==> config.mk <==
export PLATFORM = ihp-sg13g2
export DESIGN_NAME = dvi_tmds_decoder_flat
export DESIGN_NICKNAME = d
export VERILOG_FILES = /design/src/rtl/dvi_tmds_decoder_if.sv /design/src/rtl/dvi_tmds_decoder.sv /design/src/flat_wrapper.sv
export SDC_FILE = /design/constraint.sdc
export NUM_CORES = 1
export LEC_CHECK = 0
export ABC_CLOCK_PERIOD_IN_PS = 1500
export BUFFER_PORTS_ARGS = -buffer_cell sg13g2_buf_4
export CAP_MARGIN = 40
export CORE_UTILIZATION = 58
export DETAILED_ROUTE_END_ITERATION = 10
export GPL_ROUTABILITY_DRIVEN = 0
export PLACE_DENSITY = 0.82
export SETUP_SLACK_MARGIN = 0.3
export SLEW_MARGIN = 20
export SYNTH_ARGS = -nofsm -noshare
export SYNTH_HDL_FRONTEND = slang
export SYNTH_SLANG_ARGS = --single-unit
==> constraint.sdc <==
create_clock -name clk_pixel -period 1.5 [get_ports clk_pixel]
set_input_delay 0.075 -clock clk_pixel [delete_from_list [all_inputs] [get_ports clk_pixel]]
set_output_delay 0.075 -clock clk_pixel [all_outputs]
set_load 0.01 [all_outputs]
==> src/rtl/dvi_tmds_decoder_if.sv <==
// -----------------------------------------------------------------------------
// dvi_tmds_decoder_if
// Bundles the TMDS word inputs and the decoded pixel/raster outputs of
// dvi_tmds_decoder.
//   tmds0/1/2_10bit : word-aligned 10-bit TMDS words, one per channel per clock
//   rgb, de, hsync, vsync, cx, cy : decoded pixel stream and coordinates
//   locked, token_err             : raster lock status and token error pulse
//   lock_state                    : lock FSM state (0=SEARCH 1=CHECK 2=LOCKED)
// Stream semantics: there is no valid/ready pair. The source (master) presents
// one new word per channel on every clk_pixel cycle and the decoder (slave)
// accepts it unconditionally; outputs carry one decoded word per cycle, two
// cycles after the corresponding input, with no back-pressure.
// -----------------------------------------------------------------------------
interface dvi_tmds_decoder_if #(
  parameter int BIT_WIDTH  = 12,
  parameter int BIT_HEIGHT = 11
);
  logic [9:0]            tmds0_10bit;
  logic [9:0]            tmds1_10bit;
  logic [9:0]            tmds2_10bit;
  logic [23:0]           rgb;
  logic                  de;
  logic                  hsync;
  logic                  vsync;
  logic [BIT_WIDTH-1:0]  cx;
  logic [BIT_HEIGHT-1:0] cy;
  logic                  locked;
  logic                  token_err;
  logic [1:0]            lock_state;

  modport master (
    output tmds0_10bit, tmds1_10bit, tmds2_10bit,
    input  rgb, de, hsync, vsync, cx, cy, locked, token_err, lock_state
  );

  modport slave (
    input  tmds0_10bit, tmds1_10bit, tmds2_10bit,
    output rgb, de, hsync, vsync, cx, cy, locked, token_err, lock_state
  );
endinterface

==> src/rtl/dvi_tmds_decoder.sv <==
// -----------------------------------------------------------------------------
// dvi_tmds_decoder
// Decodes three word-aligned TMDS channels into 24-bit RGB plus DE/HSYNC/VSYNC,
// rebuilds active pixel coordinates and locks onto a raster of the configured
// geometry (SCREEN_WIDTH x SCREEN_HEIGHT active, FRAME_WIDTH clocks per line).
// Ports:
//   clk_pixel        : pixel clock, one word per channel per cycle
//   clk_pixel_resetn : asynchronous active-low reset
//   bus (slave)      : tmds words in; rgb/de/hsync/vsync/cx/cy/locked/
//                      token_err/lock_state out (see dvi_tmds_decoder_if)
// Pipeline: stage 1 registers raw words, stage 2 registers decoded outputs,
// giving a fixed 2-cycle latency. locked is derived from the FSM register,
// which updates on the same edge as stage 2.
// -----------------------------------------------------------------------------
module dvi_tmds_decoder #(
  parameter int SCREEN_WIDTH  = 1024,
  parameter int SCREEN_HEIGHT = 768,
  parameter int FRAME_WIDTH   = 1376,
  parameter int BIT_WIDTH     = 12,
  parameter int BIT_HEIGHT    = 11,
  parameter int LOCK_FRAMES   = 2
) (
  input  logic               clk_pixel,
  input  logic               clk_pixel_resetn,
  dvi_tmds_decoder_if.slave  bus
);
  localparam logic [9:0] TOK_00 = 10'b1101010100;
  localparam logic [9:0] TOK_01 = 10'b0010101011;
  localparam logic [9:0] TOK_10 = 10'b0101010100;
  localparam logic [9:0] TOK_11 = 10'b1010101011;
  localparam int         CW     = 16;
  localparam logic [CW-1:0] CNT_MAX = '1;

  typedef enum logic [1:0] {SEARCH = 2'd0, CHECK = 2'd1, LOCKED = 2'd2} lock_state_t;

  function automatic logic is_ctl(input logic [9:0] q);
    return (q == TOK_00) || (q == TOK_01) || (q == TOK_10) || (q == TOK_11);
  endfunction

  // Returns {C1,C0}; only meaningful when is_ctl(q).
  function automatic logic [1:0] ctl_bits(input logic [9:0] q);
    logic [1:0] c;
    case (q)
      TOK_01:  c = 2'b01;
      TOK_10:  c = 2'b10;
      TOK_11:  c = 2'b11;
      default: c = 2'b00;
    endcase
    return c;
  endfunction

  function automatic logic [7:0] tmds_dec(input logic [9:0] q);
    logic [7:0] d;
    logic [7:0] o;
    d    = q[9] ? ~q[7:0] : q[7:0];
    o    = '0;
    o[0] = d[0];
    for (int i = 1; i < 8; i++) begin
      o[i] = q[8] ? (d[i] ^ d[i-1]) : ~(d[i] ^ d[i-1]);
    end
    return o;
  endfunction

  // Stage 1
  logic [9:0] w0_q, w1_q, w2_q;
  logic       v1_q;  // stage 1 holds a real word (false only right after reset)

  // Stage 2 / outputs
  logic [23:0]           rgb_q;
  logic                  de_q, hs_q, vs_q, terr_q;
  logic [BIT_WIDTH-1:0]  cx_q;
  logic [BIT_HEIGHT-1:0] cy_q;
  logic                  cy_pend_q;   // next DE rise is the first line of a frame

  // Raster measurement
  logic [CW-1:0] run_q, per_q, line_q;
  logic          first_line_q;        // period check skipped on this line
  lock_state_t   state, state_n;
  logic [3:0]    good_q, good_n;

  // Classification of the stage-1 words
  logic       ctl0, ctl1, ctl2, err_c, de_c, hs_c, vs_c;
  logic       de_rise, de_fall, vs_fall, line_bad, frame_bad, fail;

  assign ctl0  = is_ctl(w0_q);
  assign ctl1  = is_ctl(w1_q);
  assign ctl2  = is_ctl(w2_q);
  assign err_c = ctl0 ? ((w1_q != TOK_00) || (w2_q != TOK_00)) : (ctl1 || ctl2);
  assign de_c  = !ctl0;
  // Sync levels change only on control words and hold through active video.
  assign hs_c  = ctl0 ? ctl_bits(w0_q)[0] : hs_q;
  assign vs_c  = ctl0 ? ctl_bits(w0_q)[1] : vs_q;

  assign de_rise = v1_q && de_c && !de_q;
  assign de_fall = v1_q && !de_c && de_q;
  assign vs_fall = v1_q && vs_q && !vs_c;

  assign line_bad  = (de_fall && (run_q != CW'(SCREEN_WIDTH))) ||
                     (de_rise && !first_line_q && (per_q != CW'(FRAME_WIDTH)));
  assign frame_bad = vs_fall && (line_q != CW'(SCREEN_HEIGHT));
  assign fail      = (v1_q && err_c) || line_bad || frame_bad;

  always_ff @(posedge clk_pixel or negedge clk_pixel_resetn) begin
    if (!clk_pixel_resetn) begin
      w0_q <= '0;
      w1_q <= '0;
      w2_q <= '0;
      v1_q <= 1'b0;
    end else begin
      w0_q <= bus.tmds0_10bit;
      w1_q <= bus.tmds1_10bit;
      w2_q <= bus.tmds2_10bit;
      v1_q <= 1'b1;
    end
  end

  always_ff @(posedge clk_pixel or negedge clk_pixel_resetn) begin
    if (!clk_pixel_resetn) begin
      rgb_q        <= '0;
      de_q         <= 1'b0;
      hs_q         <= 1'b0;
      vs_q         <= 1'b0;
      terr_q       <= 1'b0;
      cx_q         <= '0;
      cy_q         <= '0;
      cy_pend_q    <= 1'b0;
      run_q        <= '0;
      per_q        <= '0;
      line_q       <= '0;
      first_line_q <= 1'b0;
    end else if (v1_q) begin
      de_q   <= de_c;
      hs_q   <= hs_c;
      vs_q   <= vs_c;
      terr_q <= err_c;
      if (de_c) begin
        rgb_q <= {tmds_dec(w0_q), tmds_dec(w1_q), tmds_dec(w2_q)};
        cx_q  <= de_q ? cx_q + 1'b1 : '0;
      end
      if (de_rise) begin
        cy_q      <= cy_pend_q ? '0 : cy_q + 1'b1;
        cy_pend_q <= 1'b0;
      end else if (vs_fall) begin
        cy_pend_q <= 1'b1;
      end
      // Run length of the current DE-high stretch, saturating.
      if (de_rise)                         run_q <= CW'(1);
      else if (de_c && (run_q != CNT_MAX)) run_q <= run_q + 1'b1;
      // Clocks since the last DE rise, saturating.
      if (de_rise)                per_q <= CW'(1);
      else if (per_q != CNT_MAX)  per_q <= per_q + 1'b1;
      // Active lines since the last vsync falling edge, saturating.
      if (vs_fall)                           line_q <= '0;
      else if (de_rise && (line_q != CNT_MAX)) line_q <= line_q + 1'b1;
      if (vs_fall)      first_line_q <= 1'b1;
      else if (de_rise) first_line_q <= 1'b0;
    end
  end

  always_ff @(posedge clk_pixel or negedge clk_pixel_resetn) begin
    if (!clk_pixel_resetn) begin
      state  <= SEARCH;
      good_q <= '0;
    end else begin
      state  <= state_n;
      good_q <= good_n;
    end
  end

  // A failure in the same word as a vsync falling edge takes priority, so a
  // frame that ends on a bad word never counts as good.
  always_comb begin
    state_n = state;
    good_n  = good_q;
    unique case (state)
      SEARCH: begin
        good_n = '0;
        if (vs_fall) state_n = CHECK;
      end
      CHECK, LOCKED: begin
        if (fail) begin
          state_n = SEARCH;
          good_n  = '0;
        end else if (vs_fall) begin
          if (good_q != 4'(LOCK_FRAMES)) good_n = good_q + 4'd1;
          if ((state == CHECK) && (good_n == 4'(LOCK_FRAMES))) state_n = LOCKED;
        end
      end
      default: begin
        state_n = SEARCH;
        good_n  = '0;
      end
    endcase
  end

  assign bus.rgb        = rgb_q;
  assign bus.de         = de_q;
  assign bus.hsync      = hs_q;
  assign bus.vsync      = vs_q;
  assign bus.cx         = cx_q;
  assign bus.cy         = cy_q;
  assign bus.token_err  = terr_q;
  assign bus.locked     = (state == LOCKED);
  assign bus.lock_state = state;
endmodule

==> src/flat_wrapper.sv <==
// flat-port wrapper written by rule: the top's interface ports become plain ports
module dvi_tmds_decoder_flat 
#(
  parameter int SCREEN_WIDTH  = 1024,
  parameter int SCREEN_HEIGHT = 768,
  parameter int FRAME_WIDTH   = 1376,
  parameter int BIT_WIDTH     = 12,
  parameter int BIT_HEIGHT    = 11,
  parameter int LOCK_FRAMES   = 2
)
  (clk_pixel, clk_pixel_resetn, bus_tmds0_10bit, bus_tmds1_10bit, bus_tmds2_10bit, bus_rgb, bus_de, bus_hsync, bus_vsync, bus_cx, bus_cy, bus_locked, bus_token_err, bus_lock_state);
  dvi_tmds_decoder_if #(.BIT_WIDTH(BIT_WIDTH), .BIT_HEIGHT(BIT_HEIGHT)) bus_i ();
  input  logic clk_pixel;
  input  logic clk_pixel_resetn;
  input wire logic [$bits(bus_i.tmds0_10bit)-1:0] bus_tmds0_10bit;
  input wire logic [$bits(bus_i.tmds1_10bit)-1:0] bus_tmds1_10bit;
  input wire logic [$bits(bus_i.tmds2_10bit)-1:0] bus_tmds2_10bit;
  output wire logic [$bits(bus_i.rgb)-1:0] bus_rgb;
  output wire logic [$bits(bus_i.de)-1:0] bus_de;
  output wire logic [$bits(bus_i.hsync)-1:0] bus_hsync;
  output wire logic [$bits(bus_i.vsync)-1:0] bus_vsync;
  output wire logic [$bits(bus_i.cx)-1:0] bus_cx;
  output wire logic [$bits(bus_i.cy)-1:0] bus_cy;
  output wire logic [$bits(bus_i.locked)-1:0] bus_locked;
  output wire logic [$bits(bus_i.token_err)-1:0] bus_token_err;
  output wire logic [$bits(bus_i.lock_state)-1:0] bus_lock_state;
  assign bus_i.tmds0_10bit = bus_tmds0_10bit;
  assign bus_i.tmds1_10bit = bus_tmds1_10bit;
  assign bus_i.tmds2_10bit = bus_tmds2_10bit;
  assign bus_rgb = bus_i.rgb;
  assign bus_de = bus_i.de;
  assign bus_hsync = bus_i.hsync;
  assign bus_vsync = bus_i.vsync;
  assign bus_cx = bus_i.cx;
  assign bus_cy = bus_i.cy;
  assign bus_locked = bus_i.locked;
  assign bus_token_err = bus_i.token_err;
  assign bus_lock_state = bus_i.lock_state;
  dvi_tmds_decoder #(.SCREEN_WIDTH(SCREEN_WIDTH), .SCREEN_HEIGHT(SCREEN_HEIGHT), .FRAME_WIDTH(FRAME_WIDTH), .BIT_WIDTH(BIT_WIDTH), .BIT_HEIGHT(BIT_HEIGHT), .LOCK_FRAMES(LOCK_FRAMES)) u_core (.clk_pixel(clk_pixel), .clk_pixel_resetn(clk_pixel_resetn), .bus(bus_i));
endmodule
==> qor.yml, run 1 <==
setup_path:
  r2r_start: "u_core.run_q[4]$_DFFE_PN0P_"
  rrSetupSlack_ps: -60
  r2r_end: "u_core.run_q[9]$_DFFE_PN0P_"
  r2r_cells: 8
  worst_path_max_delay_cell: "and4_1"
  path_delay_family: "simple AND/OR/NAND/NOR gates"
  critPathKind: "register to register"
  path_cells: "and3_1 -> and4_1 -> buf_1 -> nand4_1 -> and3_2 -> buf_1 -> xnor2_1 -> nor2_1"
  path_buf_inv: 2
  endpoint_kind: "register"
  arrival_ps: 1800
  crit_required_ps: 1740
  crit_path_max_incr_delay_ps: 260
  startpoint_type: "register"
  cp_common_cell: "buf_1"
  crit_fanout: 6
hold_path:
  hold_end: "u_core.w1_q[2]$_DFF_PN0_"
  hold_depth: 2
  hold_class: "input port to register"
  worstHoldStart: "bus_tmds1_10bit[2]"
sta:
  drv_fanout: 1
  whs_ps: 166
  skew_ps: 16.6
  setup_slack_ps: -58.2
  hold_viol: 0
  slew_viol_final: 0
  min_period_ps: 1560
  relSlewSlack_pct: 89.1
  clock.fmax_mhz: 642
  rsz0062_at_grt: "yes"
  tightestPinTransition_ps: 273
  fin_crit_sh_pct: 104
  final-setup-viol-count: 6
die:
  tapCellCount: 0
  die_h_um: 180
  die-area_um2: 32400
  initial_utilization_pct: 58.9
  die_x_um: 180
  core-area_um2: 20800
  rows: 38
  io_pins: 86
layout:
  seqCellArea_um2: 6830
  fillers: 483
  mostFrequentLayoutCell: "buf_1"
  antennaDiodeCount: 0
  areaGrowthSynthToFinish_pct: 47.3
  multi_input_area_um2: 5380
  final_cell_mix: "buf_1, dfrbpq_1, buf_4"
  drive_gt1_share_pct: 37.7
  final_nets: 999
  fin_cells: 977
yosys:
  synth_comb_area_leader: "simple AND/OR/NAND/NOR gates"
  synth.area.mux_share_pct: 1.34
  synthXorXnorAreaFrac_pct: 7.96
  ys_types: 36
  synth_area_leader_cell: "dfrbpq_1"
  netlist_top_cells_area: "dfrbpq_1, xnor2_1, nor2_1, o21ai_1, a21oi_1"
  synth_compound_area_share_pct: 8.82
  synth.ff_latch_count: 138
  syn_inst: 676
  yosys.area_share.simple_pct: 21.5
  netlist.area_leader.share_pct: 55.3
  yosysSeqAreaShare_pct: 55.3
  synth_area_um2: 12200
  yosys_warnings: 1
  synth_nets: 708
  syn_avg_cell_area_um2: 18.1
clock_tree:
  clk_pin_slew_ps: 30
  clock_path_buffers: 3
  clock-sinks: 138
  cts_max_level: 5
  cts_tree: "built"
  clk_latency_ps: 380
  cts_root_buffer: "buf_8"
  cts_made_buffers: 49
placement:
  dpl.hpwl_um: 16100
  portBuffers: 85
  dp_cells: 789
run_status:
  failed_checks: "fanout limit, setup timing"
  status: "finished with violations"
route:
  finalWirelength_um: 37800
  antenna_left: 0
  via_per_inst: 7.40
  dr.pass1.iters: 5
  drc_errors: 0
  vias: 7229
  drtIter0Drc: 900
  wl_per_cell_um: 38.7
grt:
  grt_pass1_vias: 6202
  overflow: 0
  antenna_found_initial: 0
  grt_max_degree: 17
  grt_pass1_wl_um: 46600
  grt_use_total_pct: 12.4
pwr:
  p_leak_uw: 0.403
  p_per_area_nw_per_um2: 662
  irDropWorstVdd_mv: 9.07
job:
  drv_cap: 0
[how the worst max path moves through the flow]
stage	slack, ps	to	depth (start not counted)	start
after global placement	100	u_core.bus.rgb[4]$_DFFE_PN0P_	9	u_core.w0_q[5]$_DFF_PN0_
after detailed placement	30	u_core.good_q[0]$_DFFE_PN0P_	7	u_core.w0_q[5]$_DFF_PN0_
final	-60	u_core.run_q[9]$_DFFE_PN0P_	8	u_core.run_q[4]$_DFFE_PN0P_
after global routing	-90	u_core.bus.lock_state[0]$_DFFE_PN0P_	7	u_core.w1_q[2]$_DFF_PN0_
after CTS	150	u_core.good_q[0]$_DFFE_PN0P_	7	u_core.w0_q[4]$_DFF_PN0_
after floorplan	220	u_core.line_q[14]$_DFFE_PN0P_	10	u_core.line_q[0]$_DFFE_PN0P_
[per-layer routing]
metal	up-vias	GRT usage [%]	wire length [um]
Metal4	20	0.631	5780
Metal5	-	0	73
Metal3	712	15.9	13500
Metal1	3036	-	-
Metal2	3461	35.5	18400
[cell type report]
cell class | count | area share, %
sequential | 138 | 37.9
multi-input combinational | 472 | 29.9
timing repair buffer | 281 | 22.6
clock buffer | 51 | 8.44
inverter | 24 | 0.756
clock inverter | 10 | 0.303
tie | 1 | 0.0403
[cell families after synthesis]
group / count (synthesis)
AO/OA/AOI/OAI: 110
XOR/XNOR: 67
buffers and inverters: 65
flip-flops: 138
multiplexers: 9
other: 1
AND/OR/NAND/NOR: 286
[metrics by stage]
| stage | TNS [ps] | setup slack (ps) | util (%) | power (uW) | cell area [um^2] |
|---|---|---|---|---|---|
| detailed placement | 0 | 25.6 | 65.4 | 6620 | 13600 |
| floorplan | 0 | 223 | - | 6210 | 12300 |
| global route | -606 | -88.3 | 86.7 | 12200 | 18000 |
| finish | -245 | -58.2 | 86.7 | 11900 | 18000 |
| CTS | 0 | 147 | 81.4 | 11400 | 16900 |
| global placement | 0 | 96.1 | 65.4 | 6580 | 13600 |
[repair_timing]
| item | in CTS | in global routing |
|---|---|---|
| hold endpoints to repair | 31 | 0 |
| setup buffers | 53 | 43 |
| gates resized for setup | 138 | 117 |
| pin swaps | 57 | 52 |
| setup endpoints to repair | 101 | 107 |
| hold buffers | 31 | 0 |
[worst register-to-register path: cells and delay by family (launching register included)]
kind | cells | stage delay, ps
xor gates and xnor gates | 1 | 110
DFF | 1 | 220
and+or+nand+nor | 5 | 870
buffers and inverters | 2 | 220
[sequential cells by signal, indices dropped and copies added, names as in the netlist]
signal	flops
u_core.run_q	16
u_core.bus.hsync	1
u_core.v1_q	1
u_core.bus.cy	11
u_core.w2_q	10
u_core.bus.cx	12
u_core.bus.token_err	1
u_core.w1_q	10
u_core.bus.vsync	1
u_core.good_q	4
u_core.bus.de	1
u_core.first_line_q	1
u_core.cy_pend_q	1
u_core.bus.rgb	24
u_core.line_q	16
u_core.w0_q	10
u_core.bus.lock_state	2
u_core.per_q	16
[cell usage after synthesis (all sizes together)]
master	instances
nand2	53
and2	14
mux2	9
nor2b	11
nor4	20
or4	2
o21ai	46
xnor2	45
nand3	37
a21o	10
nor2	76
tiehi	1
nor3	17
and3	10
a221oi	4
nand2b	12
dfrbpq	138
a22oi	9
xor2	22
or3	1
and4	13
nand4	15
buf	41
inv	24
a21oi	41
or2	2
nand3b	3
[power breakdown]
| group | switching, uW | total, uW | internal [uW] |
|---|---|---|---|
| Sequential | 343 | 5800 | 5450 |
| Combinational | 638 | 1370 | 736 |
| Clock | 1540 | 4740 | 3200 |
| Total | 2520 | 11900 | 9390 |
Power figures use the tool's default switching activity.
==> inputs of run 2 (changes only) <==
ABC_AREA = 1   (was unset)
MAX_ROUTING_LAYER = Metal4   (was unset)
SETUP_SLACK_MARGIN = unset   (was 0.3)
==> run 2 against run 1 <==
The run still ends with fanout limit, setup timing unresolved. Combinational power about the same. Global-route usage increased by 4.2 points. Synthesized area decreased by 0.30%. Largest cell class unchanged.
==> qor.yml, run 2 <==
run_status:
  status: "finished with violations"
  failed_checks: "fanout limit, setup timing"
setup_path:
  path_cells: "inv_4 -> nor3_2 -> nand4_1 -> nor3_2 -> nand4_1 -> nor3_2 -> nand3_1 -> nand2_2 -> nand2_2 -> nand2_1 -> nand2_1"
  path_depth: 11
  path_delay_family: "simple AND/OR/NAND/NOR gates"
  r2r_end: "u_core.line_q[8]$_DFFE_PN0P_"
  arrival_ps: 1990
  crit_required_ps: 1740
  cp_common_cell: "nor3_2"
  endpoint_kind: "register"
  path_buf_inv: 1
  rrSetupSlack_ps: -250
  crit_path_max_incr_delay_ps: 210
  critPathKind: "register to register"
  crit_start: "u_core.line_q[2]$_DFFE_PN0P_"
  crit_fanout: 7
  r2r_start: "u_core.line_q[2]$_DFFE_PN0P_"
  startpoint_type: "register"
  r2r_cells: 11
  endpoint: "u_core.line_q[8]$_DFFE_PN0P_"
  worst_path_max_delay_cell: "nand4_1"
yosys:
  synth_area_leader_cell: "dfrbpq_1"
  synth.ff_latch_count: 138
  syn_avg_cell_area_um2: 16.2
  synth_nets: 786
  netlist.area_leader.share_pct: 55.5
  synth_area_um2: 12200
  yosysSeqAreaShare_pct: 55.5
  syn_inst: 754
  yosys_warnings: 1
  ys_types: 27
  yosysMostFrequentCell: "dfrbpq_1"
  yosys-top-cells-count: "dfrbpq_1, nor2_1, nand2_1, inv_1, a21oi_1"
  synth_ff_type: "dfrbpq_1"
  netlist_top_cells_area: "dfrbpq_1, nor2_1, nand2_1, xnor2_1, a21oi_1"
pwr:
  p_per_area_nw_per_um2: 680
  irDropWorstVdd_mv: 16.4
  p_leak_uw: 0.383
route:
  drc_errors: 0
  finalWirelength_um: 31900
  vias: 6947
  wl_per_cell_um: 30.4
  dr.pass1.iters: 5
  antenna_left: 0
  via_per_inst: 6.62
  drtIter0Drc: 697
die:
  die-area_um2: 32400
  rows: 37
  die_x_um: 180
  die_h_um: 180
  tapCellCount: 0
  initial_utilization_pct: 60.3
  core-area_um2: 20200
  io_pins: 86
layout:
  mostFrequentLayoutCell: "dfrbpq_1"
  multi_input_area_um2: 5000
  antennaDiodeCount: 0
  fillers: 590
  fin_cells: 1050
  largest_register_ffs: 24
  seqCellArea_um2: 6790
  drive_gt1_share_pct: 27.9
  final_cell_mix: "dfrbpq_1, buf_1, nor2_1"
  final_cell_area_um2: 17000
  final_nets: 1073
  areaGrowthSynthToFinish_pct: 39.9
  final_util_pct: 84.3
clock_tree:
  clk_latency_ps: 370
  cts_made_buffers: 49
  cts_root_buffer: "buf_8"
  cts_max_level: 5
  clk_pin_slew_ps: 30
  cts_tree: "built"
  clock_path_buffers: 3
  clock-sinks: 138
placement:
  place_area_um2: 14100
  dp_cells: 923
  dpl.hpwl_um: 17800
  portBuffers: 85
grt:
  overflow: 0
  antenna_found_initial: 0
  grt_pass1_vias: 6426
  grt_use_total_pct: 16.5
  grt_max_degree: 17
  grt_pass1_wl_um: 44200
sta:
  relSlewSlack_pct: 89.5
  skew_ps: 8.55
  tightestPinTransition_ps: 264
  setup_slack_ps: -254
  slew_viol_final: 0
  whs_ps: 82.9
  drv_fanout: 1
  min_period_ps: 1750
  final-setup-viol-count: 57
  rsz0062_at_grt: "yes"
  hold_viol: 0
  fin_crit_sh_pct: 117
  clock.fmax_mhz: 570
job:
  drv_cap: 0
hold_path:
  hold_class: "input port to async pin"
-- run 2: cell count changes in the layout (fill, tap and decap cells not counted), sizes merged, moves of 19 or more --
cell   delta
inv      +54
o21ai    -27
nand2    +40
nor3     +43
xor2     -20
a21oi    +19
nor2     +30
-- run 2: metrics by stage --
stage	total power [uW]	setup slack [ps]	TNS, ps
after floorplan	6130	-137	-3690
after detailed placement	6710	-89.0	-1050
after CTS	11300	-74.4	-459
final	11600	-254	-6840
after global routing	11900	-351	-12440
after global placement	6650	28.7	0
-- run 2: layout make-up --
type / count / area share (%)
Clock buffer: 50 / 8.87
Clock inverter: 10 / 0.319
Inverter: 78 / 2.75
Multi-Input combinational cell: 507 / 29.3
Sequential cell: 138 / 39.8
Tie cell: 1 / 0.0426
Timing Repair Buffer: 266 / 18.8
-- run 2: worst min path at each step --
stage / to / slack, ps / depth (start not counted)
2_1_floorplan: u_core.w0_q[0]$_DFF_PN0_ / 110 / 0
3_3_place_gp: u_core.w0_q[7]$_DFF_PN0_ / 170 / 1
3_5_place_dp: u_core.w1_q[1]$_DFF_PN0_ / 170 / 1
4_1_cts: u_core.w0_q[8]$_DFF_PN0_ / 60 / 2
5_1_grt: u_core.w0_q[9]$_DFF_PN0_ / 70 / 2
6_report: u_core.w0_q[9]$_DFF_PN0_ / 80 / 2
-- run 2: repair_timing --
action | in CTS | in global routing
endpoints found under the hold margin | 30 | 0
pin swaps | 2 | 20
resized for setup | 25 | 107
setup buffers | 16 | 26
gates cloned | 0 | 0
hold buffers | 30 | 0
endpoints found under the setup margin | 58 | 90
-- run 2: routing by layer --
layer / wire, um / vias up / GRT usage (%) / part of all wire (%)
Metal1: - / 3202 / - / -
Metal2: 16300 / 3205 / 32.3 / 51
Metal3: 11800 / 540 / 16.0 / 37
Metal4: 3820 / 0 / 1.61 / 12
Metal5: 0 / - / - / 0
-- run 2: where the power goes --
part | switching [uW] | internal (uW)
clock | 1420 | 3190
combinational | 657 | 682
sequential | 222 | 5410
-- run 2: cell families (layout without fill, tap and decap cells) --
logic type | after synthesis | count (layout) | synth area share [%]
AOI/OAI and AO/OA | 81 | 81 | 6.09
xor gates and xnor gates | 42 | 42 | 5.01
buffers and inverters | 108 | 404 | 6.18
other | 1 | 1 | 0.0596
and+or+nand+nor | 384 | 384 | 27.1
DFF | 138 | 138 | 55.5
==> inputs of run 3 (changes only) <==
PLACE_DENSITY = 0.83   (was 0.82)
REMOVE_ABC_BUFFERS = 1   (was unset)
==> run 3 against run 2 <==
The run still ends with fanout limit, setup timing unresolved. Critical endpoint is now u_core.per_q[7]$_DFFE_PN0P_. Critical path depth up 2. Sequential share of layout area down 0.91 points. Maximum frequency down 4.4%. Via count up 11%.
==> qor.yml, run 3 (same netlist as run 2, synthesis figures left out) <==
run_status:
  status: "finished with violations"
  failed_checks: "fanout limit, setup timing"
pwr:
  combPwrFrac_pct: 12.1
  p_per_area_nw_per_um2: 673
  p_leak_uw: 0.377
  swShare_pct: 20.9
  finalPower_uw: 11700
  power.internal_uw: 9270
  irDropWorstVdd_mv: 6.22
  switchingPower_uw: 2450
  seq_power_share_pct: 48.1
  clkPwrFrac_pct: 39.8
setup_path:
  rrSetupSlack_ps: -330
  crit_fanout: 7
  r2r_start: "u_core.per_q[0]$_DFFE_PN0P_"
  arrival_ps: 2080
  crit_required_ps: 1750
  r2r_cells: 13
  startpoint_type: "register"
  critPathKind: "register to register"
  endpoint_kind: "register"
  r2r_end: "u_core.per_q[7]$_DFFE_PN0P_"
clock_tree:
  clock_path_buffers: 3
  cts_max_level: 5
  clk_latency_ps: 370
  cts_root_buffer: "buf_8"
  cts_made_buffers: 49
  cts_tree: "built"
  clock-sinks: 138
  clk_pin_slew_ps: 30
die:
  initial_utilization_pct: 60.3
  die_h_um: 180
  io_pins: 86
  core-area_um2: 20200
  die_x_um: 180
  die-area_um2: 32400
  rows: 37
  tapCellCount: 0
grt:
  grt_use_total_pct: 18.1
  overflow: 0
  grt_pass1_vias: 6811
  antenna_found_initial: 0
  grt_max_degree: 17
  grt_pass1_wl_um: 48200
sta:
  setup_tns_ps: -7880
  tightestPinTransition_ps: 268
  clock.fmax_mhz: 545
  rsz0062_at_grt: "yes"
  final-setup-viol-count: 50
  min_period_ps: 1830
  fin_crit_sh_pct: 122
  skew_ps: 8.46
  setup_slack_ps: -334
  slew_viol_final: 0
  hold_viol: 0
  relSlewSlack_pct: 89.3
  drv_fanout: 1
placement:
  dpl.hpwl_um: 17900
  dp_cells: 937
  place_ws_ps: -57.5
  portBuffers: 85
layout:
  final_cell_mix: "buf_1, dfrbpq_1, nor2_1"
  final_util_pct: 86.2
  areaGrowthSynthToFinish_pct: 43.0
  largest_register_ffs: 24
  final_nets: 1102
  drive_gt1_share_pct: 28.5
  antennaDiodeCount: 0
  fin_cells: 1078
route:
  antenna_left: 0
  vias: 7701
  drc_errors: 0
  via_per_inst: 7.14
  dr.pass1.iters: 7
  wl_per_cell_um: 34.9
  drtIter0Drc: 866
  finalWirelength_um: 37600
hold_path:
  worstHoldStart: "bus_tmds2_10bit[2]"
  hold_end: "u_core.w2_q[2]$_DFF_PN0_"
  hold_class: "input port to register"
  hold_depth: 2
job:
  drv_cap: 0
run 3: cell type report:
class | count | area (um^2)
sequential | 138 | 6780
timing repair buffer | 295 | 3550
inverter | 78 | 464
clock buffer | 49 | 1500
fill | 505 | 2790
clock inverter | 10 | 54.4
multi-input combinational | 507 | 5050
tie | 1 | 7.26
run 3: timing repair:
item                       in CTS  in global routing
pin swaps                       7                 29
cloned                          0                  0
gates resized for setup        31                133
hold buffers                   31                  0
setup buffers                  24                 31
hold endpoints to repair       31                  0
setup endpoints to repair      62                 91
run 3: worst max-delay path, stage by stage, from the launching register on:
cell and delay, ps:
dfrbpq_2 180, nand2_2 70, nor3_2 130, nand4_1 190, nor3_2 180, nand4_1 220, nor3_2 150, nand3_1 140
buf_2 120, buf_8 90, buf_1 90, nand2_2 40, nand2_2 60, a21oi_2 70
run 3: metal layers:
layer	part of all wire, %	vias up	wire [um]	global-route usage, %
Metal3	35	784	13100	16.3
Metal4	16	0	5890	1.83
Metal5	0	-	0	-
Metal2	50	3660	18600	36.6
Metal1	-	3257	-	-
run 3: how the worst max path moves through the flow:
stage | startpoint | to | cells past startpoint
floorplan | u_core.v1_q$_DFF_PN0_ | u_core.bus.cy[1]$_DFFE_PN0P_ | 7
global placement | u_core.run_q[0]$_DFFE_PN0P_ | u_core.run_q[2]$_DFFE_PN0P_ | 12
detailed placement | u_core.run_q[0]$_DFFE_PN0P_ | u_core.run_q[2]$_DFFE_PN0P_ | 12
CTS | u_core.per_q[1]$_DFFE_PN0P_ | u_core.per_q[7]$_DFFE_PN0P_ | 12
global route | u_core.per_q[0]$_DFFE_PN0P_ | u_core.per_q[7]$_DFFE_PN0P_ | 13
finish | u_core.per_q[0]$_DFFE_PN0P_ | u_core.per_q[7]$_DFFE_PN0P_ | 13
run 3: power groups by stage:
stage	Combinational [uW]	Sequential (uW)	Clock [uW]
2_1_floorplan	448	5630	0
3_3_place_gp	1060	5600	0
3_5_place_dp	1100	5620	0
4_1_cts	1200	5590	4540
5_1_grt	1520	5660	4830
6_report	1420	5640	4660
run 3: through the flow:
step	area [um^2]	hold slack, ps
global placement	14100	167
detailed placement	14100	167
finish	17400	171
global route	17400	155
CTS	16500	157
floorplan	11800	107
